**config.mk**
```make
export PLATFORM = asap7
export DESIGN_NAME = haar_lift_unit
export DESIGN_NICKNAME = d
export VERILOG_FILES = /design/src/rtl/haar_lift_pkg.sv /design/src/rtl/haar_lift_unit_step.sv /design/src/rtl/haar_lift_unit.sv
export SDC_FILE = /design/constraint.sdc
export NUM_CORES = 1
export LEC_CHECK = 0
export BUFFER_PORTS_ARGS = -buffer_cell BUFx2_ASAP7_75t_R
export CORE_ASPECT_RATIO = 1.25
export CORE_MARGIN = 0.75
export CORE_UTILIZATION = 45
export CORNER = TC
export CTS_CLUSTER_DIAMETER = 25
export DETAILED_ROUTE_END_ITERATION = 6
export PLACE_DENSITY = 0.65
export SETUP_SLACK_MARGIN = 50.0
export SYNTH_ARGS = -nofsm -noshare
export SYNTH_HDL_FRONTEND = slang
export SYNTH_SLANG_ARGS = --single-unit
```
**constraint.sdc**
```tcl
# times in ps, capacitances in fF
create_clock -name clk -period 680 [get_ports clk]
set_input_delay 68 -clock clk [delete_from_list [all_inputs] [get_ports clk]]
set_output_delay 68 -clock clk [all_outputs]
set_load 1 [all_outputs]
```
**src/rtl/haar_lift_pkg.sv**
```systemverilog
// Shared types and helpers for the one-level integer Haar lifting engine.
package haar_lift_pkg;

  localparam int unsigned DATA_W_DEF = 16;

  typedef logic signed [DATA_W_DEF-1:0] sample_t;
  typedef logic signed [DATA_W_DEF:0]   wide_t;

  // Clamp a full-precision detail value into the signed sample range.
  function automatic sample_t sat_narrow(input wide_t w);
    sample_t r;
    r = w[DATA_W_DEF-1:0];
    if (w[DATA_W_DEF] != w[DATA_W_DEF-1]) begin
      r = {w[DATA_W_DEF], {(DATA_W_DEF-1){~w[DATA_W_DEF]}}};
    end
    return r;
  endfunction

endpackage

```
**src/rtl/haar_lift_unit_step.sv**
```systemverilog
// Combinational lifting step: predict d = odd - even, update a = even + floor(d/2).
module haar_lift_step
  import haar_lift_pkg::*;
#(
  parameter int unsigned DATA_W = DATA_W_DEF
) (
  input  logic signed [DATA_W-1:0] even,
  input  logic signed [DATA_W-1:0] odd,
  output logic signed [DATA_W:0]   d17,
  output logic signed [DATA_W-1:0] a
);

  logic signed [DATA_W:0] even_w;
  logic signed [DATA_W:0] odd_w;
  logic signed [DATA_W:0] half_w;
  logic signed [DATA_W:0] sum_w;

  // Sign-extend into one extra bit so the difference can never overflow.
  assign even_w = {even[DATA_W-1], even};
  assign odd_w  = {odd[DATA_W-1], odd};
  assign d17    = odd_w - even_w;
  assign half_w = d17 >>> 1;
  assign sum_w  = even_w + half_w;
  assign a      = sum_w[DATA_W-1:0];

endmodule

```
**src/rtl/haar_lift_unit.sv**
```systemverilog
// Two-stage Haar lifting pipeline with a valid chain.
// Define HAAR_LIFT_SAT_EN to saturate the detail output instead of wrapping it.
module haar_lift_unit
  import haar_lift_pkg::*;
#(
  parameter int unsigned DATA_W = DATA_W_DEF
) (
  input  logic                     clk,
  input  logic                     reset,
  input  logic                     start,
  input  logic signed [DATA_W-1:0] im11,
  input  logic signed [DATA_W-1:0] im21,
  output logic signed [DATA_W-1:0] dxy_detail,
  output logic signed [DATA_W-1:0] dxy_approx,
  output logic                     data_occur
);

  logic signed [DATA_W:0]   d17_c;
  logic signed [DATA_W-1:0] a_c;
  logic signed [DATA_W:0]   d17_q;
  logic signed [DATA_W-1:0] a_q;
  logic                     v_q;
  logic signed [DATA_W-1:0] d_narrow_c;

  haar_lift_step #(.DATA_W(DATA_W)) u_step (
    .even (im11),
    .odd  (im21),
    .d17  (d17_c),
    .a    (a_c)
  );

  // Stage 1: capture the lifted pair and its valid flag.
  always_ff @(posedge clk or negedge reset) begin
    if (!reset) begin
      d17_q <= '0;
      a_q   <= '0;
      v_q   <= 1'b0;
    end else begin
      v_q <= start;
      if (start) begin
        d17_q <= d17_c;
        a_q   <= a_c;
      end
    end
  end

  // Reduce the full-precision detail to the output width.
  always_comb begin
    d_narrow_c = d17_q[DATA_W-1:0];
`ifdef HAAR_LIFT_SAT_EN
    if (d17_q[DATA_W] != d17_q[DATA_W-1]) begin
      d_narrow_c = {d17_q[DATA_W], {(DATA_W-1){~d17_q[DATA_W]}}};
    end
`endif
  end

  // Stage 2: outputs only move on a valid pair, otherwise they hold.
  always_ff @(posedge clk or negedge reset) begin
    if (!reset) begin
      dxy_detail <= '0;
      dxy_approx <= '0;
      data_occur <= 1'b0;
    end else begin
      data_occur <= v_q;
      if (v_q) begin
        dxy_detail <= d_narrow_c;
        dxy_approx <= a_q;
      end
    end
  end

endmodule

```
==> impl_metrics.csv, run 1 <==
group,metric,value,unit
yosys,syn_area_per_cell,0.135,um^2
setup_path,cp-end-kind,"flop",
route,dr_wl_m3,573,um
sta,fin_tns_setup,0,ps
yosys,synth_most_common_cell,"INVx1",
clock_tree,post_cts_resize_count,0,
yosys,synth_top_area_frac,0.350,
finish,diodes,0,
clock_tree,cts.sinks,66,
route,initialDrtViolationCount,119,
clock_tree,postCtsHoldBufs,0,
finish,drive_above_1_share,0.386,
setup_path,critical_path_class,"in -> reg",
global_route,grt_start_max_net_pins,67,
yosys,synthDistinctLibCells,39,
sta,setup_viol,0,
die,pin_count,68,
die,initial_core_util,0.463,
power,total_power,0.000429,W
setup_path,crit_path_end,"a_q[14]",
route,drcViolationCount,0,
die,rows,51,
placement,dp_hpwl,941,um
yosys,yosysWarningCount,1,
route,avgRoutedWirePerCell,1.54,um
setup_path,worst-path-max-fanout,4,
route,via_count,4824,
clock_tree,clockBufferDepth,2,
yosys,syn-instance-count,531,
route,via_per_inst,6.30,
route,top_layer,"M5",
yosys,synth_ff_type,"DFFASRHQNx1",
die,die_w,12.8,um
placement,globalplace.congestion,0.527,
placement,port_buffers,67,
route,wl_m2,486,um
setup_path,r2r_setup_slack,319,ps
global_route,track_usage,0.0745,
sta,drv_slew,0,
yosys,synth.top_cells.by_area,"DFFASRHQNx1 35%, NAND2x1 7.7%, OA21x2 7.7%",
route,wirelength,1180,um
global_route,grt-ovfl-total,0,
global_route,grt_pass1_wl,2000,um
finish,area_delta_synth_final,15.9,%
yosys,synthTopCellsByCount,"71 x INVx1, 66 x DFFASRHQNx1, 63 x NAND2x1, 54 x OA21x2, 34 x XNOR2x2",
setup_path,critPathRequiredTime,733,ps
route,postRouteAntennaNets,0,
yosys,async_flop_share,1.00,
sta,period_minus_slack,585,ps
sta,fin_crit_sh,0.860,
flow_run,maxCapViolations,0,
die,die_y,15.6,um
yosys,ys_seq_area_frac,0.350,
setup_path,r2r_end,"dxy_detail[14]",
route,drt_pre_antenna_iters,5,
clock_tree,post-cts-setup-buffer-count,0,
clock_tree,numCtsBuffers,9,
clock_tree,cts_tree,"done",
sta,clock.fmax,1710,MHz
finish,num-fill-cells,871,
clock_tree,clk_pin_slew,21,ps
yosys,synth_area_leader_cell,"DFFASRHQNx1",
clock_tree,ctsHtreeMaxLevel,3,
die,core,155,um^2
power,vdd_drop_max,2770,uV
sta,hold_viol,0,
setup_path,arrival,638,ps
route,routed-wl-m4,69,um
sta,tightest_slew,211,ps
yosys,synth_area,71.5,um^2
setup_path,startpoint_type,"primary input",
clock_tree,clkLatencyLatePin,61,ps
worst_hold_path,hp-class,"in -> async",
outcome,outcome,"finished, final reports clean",
setup_path,worstSetupStartpoint,"im21[0]",
setup_path,regToRegStartpoint,"v_q",
finish,nNetsFinal,698,
sta,maxSlewHeadroom,0.341,
setup_path,worstRegToRegCells,3,
yosys,ys_ff_latch,66,
die,dieArea,199,um^2
global_route,grt_pass1_vias,4611,
power,leakage,52.1,nW
sta,rsz0062_at_grt,"no",
power,p_per_area,5170,mW/mm^2
sta,fin_skew,3.57,ps
clock_tree,root_buffer,"BUFx4",
[stage by stage]
stage / hold WS, ps / std cells / area [um^2] / utilization / setup WS [ps]
2_1_floorplan: 46.8 / 596 / 74.4 / - / 76.2
3_3_place_gp: 68.7 / 750 / 81.2 / 0.525 / 41.8
3_5_place_dp: 68.9 / 750 / 81.2 / 0.525 / 32.4
4_1_cts: 51.3 / 766 / 82.9 / 0.536 / 94.5
5_1_grt: 50.8 / 766 / 82.9 / 0.536 / 75.5
6_report: 48.6 / 766 / 82.9 / 0.536 / 95.0
[critical path, stage by stage]
cell and delay [ps]:
BUFx2 13, INVx1 13, AND2x2 27, FAx1 34, XNOR2x2 44, XNOR2x2 34, FAx1 26, FAx1 45
FAx1 46, INVx1 16, AND2x2 24, AOI21x1 9, AO32x1 38, AO32x1 34, OA31x2 26, AO221x1 37
AND4x1 26, OR4x1 36, OA211x2 38
[logic make-up (layout without fill, tap and decap cells)]
logic type,count (synthesis),in the layout,share of synthesized area
AO/OA/AOI/OAI,149,149,0.247
XOR/XNOR,46,46,0.104
adder cells (fa/ha/maj),13,13,0.0279
buffers and inverters,89,157,0.0622
flip-flops,66,66,0.350
other,1,66,0.000611
AND/OR/NAND/NOR,167,167,0.209
[per-layer routing]
layer	vias to the layer above	track usage
M7	-	0
M6	0	0
M5	0	0.0303
M4	42	0.0142
M3	209	0.147
M2	2617	0.174
M1	1956	-
[cell type report]
type                       count  area (um^2)  share of cell area
multi-input combinational    375         42.0               0.507
clock inverter                 1       0.0729            0.000879
inverter                      72         3.19              0.0385
clock buffer                  15         1.69              0.0204
sequential                    66         25.0               0.302
tie                           66         2.89              0.0348
timing repair buffer          69         5.06              0.0610
tap                          102         2.97              0.0359
[where the power goes]
| group | internal [W] | switching [W] | leakage (nW) |
|---|---|---|---|
| Combinational | 0.0000994 | 0.0000885 | 37.9 |
| Sequential | 0.000142 | 0.0000168 | 12.1 |
| Clock | 0.0000444 | 0.0000382 | 2.14 |
[how the worst min path moves through the flow]
stage                          end  slack (ps)  cells past startpoint
detailed placement  dxy_approx[15]          69                      2
global placement    dxy_approx[15]          69                      2
global route        dxy_approx[15]          51                      2
finish              dxy_approx[15]          49                      2
CTS                 dxy_detail[15]          51                      2
floorplan                   a_q[0]          47                      0
[registers in the layout, indices dropped and copies added (netlist names)]
register	cells
dxy_detail	16
dxy_approx	16
d17_q	16
data_occur	1
a_q	16
v_q	1
[placed cells by master, fill, tap and decap left out, types with 3 or more instances in the layout]
cell,synthesis,final
AO32x1,5,5
BUFx2,15,70
AOI21x1,4,4
OAI21x1,8,8
AO21x1,32,32
XNOR2x2,34,34
NAND2x1,63,63
MAJx2,9,9
AO221x1,3,3
NOR2x1,24,24
AOI221x1,4,4
XNOR2x1,3,3
AND2x2,28,28
INVx1,71,70
AOI22x1,5,5
OR2x2,12,12
OR3x1,12,12
XOR2x2,9,9
TIEHIx1,1,66
DFFASRHQNx1,66,66
OA211x2,13,13
OR4x1,7,7
FAx1,4,4
AO31x2,3,3
OA21x2,54,54
BUFx4,0,9
AOI211x1,8,8
AND3x1,15,15
AO22x1,3,3
(Power assumes the default switching activity.)
==> run 2: changes to the inputs <==
--- a/config.mk
+++ b/config.mk
@@ -6,11 +6,11 @@
 export NUM_CORES = 1
 export LEC_CHECK = 0
 export BUFFER_PORTS_ARGS = -buffer_cell BUFx2_ASAP7_75t_R
-export CORE_ASPECT_RATIO = 1.25
+export CORE_ASPECT_RATIO = 0.5
 export CORE_MARGIN = 0.75
 export CORE_UTILIZATION = 45
 export CORNER = TC
-export CTS_CLUSTER_DIAMETER = 25
+export CTS_CLUSTER_DIAMETER = 40
 export DETAILED_ROUTE_END_ITERATION = 6
 export PLACE_DENSITY = 0.65
 export SETUP_SLACK_MARGIN = 50.0
==> constraint.sdc (replaced) <==
# times in ps, capacitances in fF
create_clock -name clk -period 720 [get_ports clk]
set_input_delay 72 -clock clk [delete_from_list [all_inputs] [get_ports clk]]
set_output_delay 72 -clock clk [all_outputs]
set_load 1 [all_outputs]
==> impl_metrics.csv, run 2 (same netlist as run 1, synthesis figures left out) <==
group,metric,value,unit
die,die_y,10.4,um
route,postRouteAntennaNets,0,
route,drt_pre_antenna_iters,3,
finish,mostFrequentLayoutCells,"70 x INVx1, 67 x BUFx2, 66 x DFFASRHQNx1, 66 x TIEHIx1, 63 x NAND2x1",
die,core,154,um^2
sta,fin_crit_sh,0.820,
finish,final_common_cell,"INVx1",
clock_tree,ctsHtreeMaxLevel,3,
finish,area_delta_synth_final,14.8,%
flow_run,maxCapViolations,0,
sta,clock.fmax,1690,MHz
clock_tree,post_cts_resize_count,0,
sta,hold_viol,0,
finish,nNetsFinal,698,
global_route,grt_pass1_wl,2120,um
die,dieArea,201,um^2
finish,stdcell_count,728,
sta,setup_viol,0,
sta,period_minus_slack,591,ps
clock_tree,cts_tree,"done",
power,leakage,52.3,nW
global_route,grt_start_max_net_pins,67,
die,rows,32,
placement,port_buffers,67,
placement,globalplace.congestion,0.581,
route,via_count,5020,
clock_tree,cts.sinks,66,
clock_tree,clkLatencyLatePin,62,ps
power,total_power,0.000413,W
global_route,track_usage,0.0815,
clock_tree,post-cts-setup-buffer-count,0,
sta,tightest_slew,224,ps
finish,drive_above_1_share,0.386,
clock_tree,numCtsBuffers,9,
die,die_w,19.3,um
placement,dp_hpwl,1020,um
die,initial_core_util,0.465,
route,initialDrtViolationCount,107,
global_route,grt_pass1_vias,4538,
sta,maxSlewHeadroom,0.300,
route,via_per_inst,6.90,
power,p_per_area,5020,mW/mm^2
route,avgRoutedWirePerCell,1.78,um
clock_tree,clockBufferDepth,2,
die,pin_count,68,
placement,place_inst,712,
power,vdd_drop_max,1320,uV
setup_path,worst-path-max-fanout,4,
sta,fin_tns_setup,0,ps
clock_tree,clk_pin_slew,23,ps
setup_path,startpoint_type,"primary input",
outcome,outcome,"finished, final reports clean",
finish,num-fill-cells,853,
finish,diodes,0,
setup_path,arrival,645,ps
setup_path,critPathRequiredTime,775,ps
sta,rsz0062_at_grt,"no",
sta,fin_skew,3.75,ps
setup_path,critical_path_class,"in -> reg",
route,wirelength,1300,um
sta,drv_slew,0,
setup_path,cp-end-kind,"flop",
clock_tree,root_buffer,"BUFx4",
global_route,grt-ovfl-total,0,
sta,holdWs,45.5,ps
route,drcViolationCount,0,
clock_tree,postCtsHoldBufs,0,
worst_hold_path,hp-class,"in -> async",
==> run 2: cell count changes in the layout (fill, tap and decap cells not counted), sizes merged <==
cell and change:
INV +2, CKINVDC +1, BUF -3
==> run 2: where the power goes <==
| part | total [W] | switching [W] | internal, W |
|---|---|---|---|
| sequential | 0.000150 | 0.0000164 | 0.000134 |
| clock | 0.0000825 | 0.0000411 | 0.0000414 |
| combinational | 0.000180 | 0.0000860 | 0.0000940 |
| total | 0.000413 | 0.000143 | 0.000269 |
==> run 2: critical path, stage by stage <==
cell	delay [ps]
BUFx2	14
INVx1	13
AND2x2	27
FAx1	34
XNOR2x2	44
XNOR2x2	34
FAx1	26
FAx1	46
FAx1	47
INVx1	17
AND2x2	24
AOI21x1	9
AO32x1	37
AO32x1	34
OA31x2	26
AO221x1	37
AND4x1	26
OR4x1	36
OA211x2	38
==> run 2: final timing paths <==
kind                                 end      from  cells past startpoint  slack (ps)
hold reg to reg            dxy_detail[1]  d17_q[1]                      2          68
min in group clk                  a_q[2]   im11[2]                      4          64
setup / recovery                 a_q[14]   im21[0]                     19         129
max in group asynchronous       d17_q[3]     reset                      2         607
hold / removal                   a_q[14]     reset                      2          46
setup reg to reg           dxy_detail[5]       v_q                      3         350
==> run 2: final cells by class <==
cell class	instances	area (um^2)	share of cell area
clock buffers	12	1.50	0.0183
multi-input cells	375	42.0	0.512
clock inverters	4	0.569	0.00692
well taps	64	1.87	0.0227
tie cells	66	2.89	0.0352
repair buffers	69	5.06	0.0616
inverters	72	3.19	0.0389
flip-flops and latches	66	25.0	0.305
==> run 2: through the flow <==
step	worst slack (ps)	instance area, um^2	utilization
after detailed placement	66.3	80.1	0.520
after floorplan	112	74.4	-
after global routing	112	82.1	0.533
final	129	82.1	0.533
after CTS	129	82.1	0.533
after global placement	73.6	80.1	0.520
==> run 2: layer usage <==
layer,up-vias,wire (um),global-route usage
M1,1957,-,-
M4,43,110,0.0208
M7,-,0,0
M2,2802,607,0.225
M6,0,0,0
M3,218,546,0.137
M5,0,32,0.0193
==> run 3: changes to the inputs <==
--- a/config.mk
+++ b/config.mk
@@ -12,7 +12,7 @@
 export CORNER = TC
 export CTS_CLUSTER_DIAMETER = 40
 export DETAILED_ROUTE_END_ITERATION = 6
-export PLACE_DENSITY = 0.65
+export PLACE_DENSITY = 0.67
 export SETUP_SLACK_MARGIN = 50.0
 export SYNTH_ARGS = -nofsm -noshare
 export SYNTH_HDL_FRONTEND = slang
==> constraint.sdc (replaced) <==
# times in ps, capacitances in fF
create_clock -name clk -period 540 [get_ports clk]
set_input_delay 54 -clock clk [delete_from_list [all_inputs] [get_ports clk]]
set_output_delay 54 -clock clk [all_outputs]
set_load 1 [all_outputs]
==> impl_metrics.csv, run 3 (same netlist as run 1, synthesis figures left out) <==
group,metric,value,unit
global_route,grt_pass1_vias,4696,
placement,place_area,83.7,um^2
die,initial_core_util,0.465,
route,via_count,5212,
outcome,outcome,"finished, final reports clean",
sta,setup_viol,0,
die,dieArea,201,um^2
global_route,grt-ovfl-total,0,
sta,fin_crit_sh,0.978,
clock_tree,root_buffer,"BUFx4",
setup_path,critical_path_class,"in -> reg",
finish,nNetsFinal,740,
route,drt_pre_antenna_iters,4,
power,total_power,0.000573,W
sta,clock.fmax,1890,MHz
die,rows,32,
sta,rsz0062_at_grt,"yes",
clock_tree,ctsHtreeMaxLevel,3,
global_route,grt_start_max_net_pins,44,
clock_tree,clk_pin_slew,23,ps
setup_path,arrival,585,ps
finish,drive_above_1_share,0.425,
finish,area_delta_synth_final,20.2,%
setup_path,r2r_setup_slack,203,ps
route,drcViolationCount,0,
sta,fin_skew,4.93,ps
die,core,154,um^2
global_route,grt_pass1_wl,2170,um
die,pin_count,68,
clock_tree,clkLatencyLatePin,63,ps
route,wirelength,1330,um
sta,tightest_slew,200,ps
route,avgRoutedWirePerCell,1.72,um
setup_path,worst-path-max-fanout,3,
die,die_y,10.4,um
route,postRouteAntennaNets,0,
worst_hold_path,hp-class,"in -> async",
setup_path,r2r_end,"dxy_detail[8]",
power,p_per_area,6660,mW/mm^2
sta,maxSlewHeadroom,0.376,
setup_path,cp-end-kind,"flop",
finish,diodes,0,
route,via_per_inst,6.77,
finish,stdcell_count,770,
setup_path,startpoint_type,"primary input",
setup_path,worstRegToRegCells,4,
finish,seqCellArea,25.0,um^2
placement,globalplace.congestion,0.563,
finish,final_common_cell,"INVx1",
route,initialDrtViolationCount,146,
finish,num-fill-cells,879,
placement,place_inst,752,
sta,period_minus_slack,528,ps
power,vdd_drop_max,2430,uV
global_route,track_usage,0.0827,
clock_tree,cts_tree,"done",
flow_run,maxCapViolations,0,
clock_tree,clockBufferDepth,2,
sta,drv_slew,0,
die,die_w,19.3,um
clock_tree,postCtsHoldBufs,0,
finish,multiInputGateArea,42.1,um^2
power,leakage,57.6,nW
clock_tree,cts.sinks,66,
finish,mostFrequentLayoutCells,"68 x INVx1, 66 x DFFASRHQNx1, 66 x TIEHIx1, 66 x BUFx2, 63 x NAND2x1",
clock_tree,numCtsBuffers,9,
setup_path,critPathRequiredTime,596,ps
sta,hold_viol,0,
placement,dp_hpwl,1070,um
placement,port_buffers,67,
finish,stdcell_area,86.0,um^2
finish,post-route-util,0.558,
setup_path,regToRegStartpoint,"v_q",
run 3: cell types whose count changed in the layout (fill, tap and decap cells not counted), sizes merged:
cell,previous run,this run
BUF,81,123
INV,75,76
CKINVDC,1,0
run 3: cell type report:
| cell class | instances | area share |
|---|---|---|
| multi-input cells | 375 | 0.490 |
| flip-flops and latches | 66 | 0.291 |
| repair buffers | 111 | 0.104 |
| inverters | 72 | 0.0385 |
| tie cells | 66 | 0.0336 |
| well taps | 64 | 0.0217 |
| clock buffers | 12 | 0.0175 |
| clock inverters | 4 | 0.00441 |
run 3: worst max-delay path by stage:
stage | slack, ps | cells after the start | to | start
after detailed placement | -73 | 19 | a_q[14] | im21[0]
after global routing | -3 | 20 | a_q[14] | im21[0]
after floorplan | -34 | 18 | a_q[14] | im21[0]
after CTS | 8 | 19 | a_q[14] | im21[0]
after global placement | -66 | 19 | a_q[14] | im21[0]
final | 12 | 19 | a_q[14] | im21[0]
run 3: timing repair:
action	CTS	global route
gates resized for setup	4	1
pin swaps	14	4
setup buffers	1	1
setup endpoints to repair	5	5
run 3: critical path, cell delays in order:
cell and delay [ps]:
BUFx12f 13, INVx8 5, AND2x4 18, FAx1 30, XNOR2x2 43, XNOR2x2 33
FAx1 25, FAx1 43, FAx1 37, INVx1 16, AND2x2 24, AOI21x1 9
AO32x1 38, AO32x1 36, OA31x2 26, AO221x1 36, AND4x1 23, OR4x1 35
OA211x2 39
run 3: where the power goes:
group,internal (W),leakage [nW],total [W],switching (W)
Sequential,0.000178,12.1,0.000200,0.0000221
Clock,0.0000555,2.39,0.000110,0.0000550
Combinational,0.000142,43.1,0.000262,0.000120
Total,0.000376,57.6,0.000573,0.000197
run 3: layer usage:
layer / up-vias / track usage / wire, um
M1: 2039 / - / -
M2: 2894 / 0.228 / 617
M3: 240 / 0.142 / 565
M4: 39 / 0.0210 / 116
M5: 0 / 0.0166 / 28
M6: 0 / 0 / 0
M7: - / 0 / 0
run 3: metrics by stage:
stage                     TNS (ps)  setup slack [ps]  hold WS (ps)
after global routing         -3.28             -3.28          22.6
after global placement        -211             -65.6          67.8
after detailed placement      -255             -73.1          69.1
after floorplan              -56.2             -33.8          32.8
after CTS                        0              7.59          24.3
final                            0              11.7          18.8
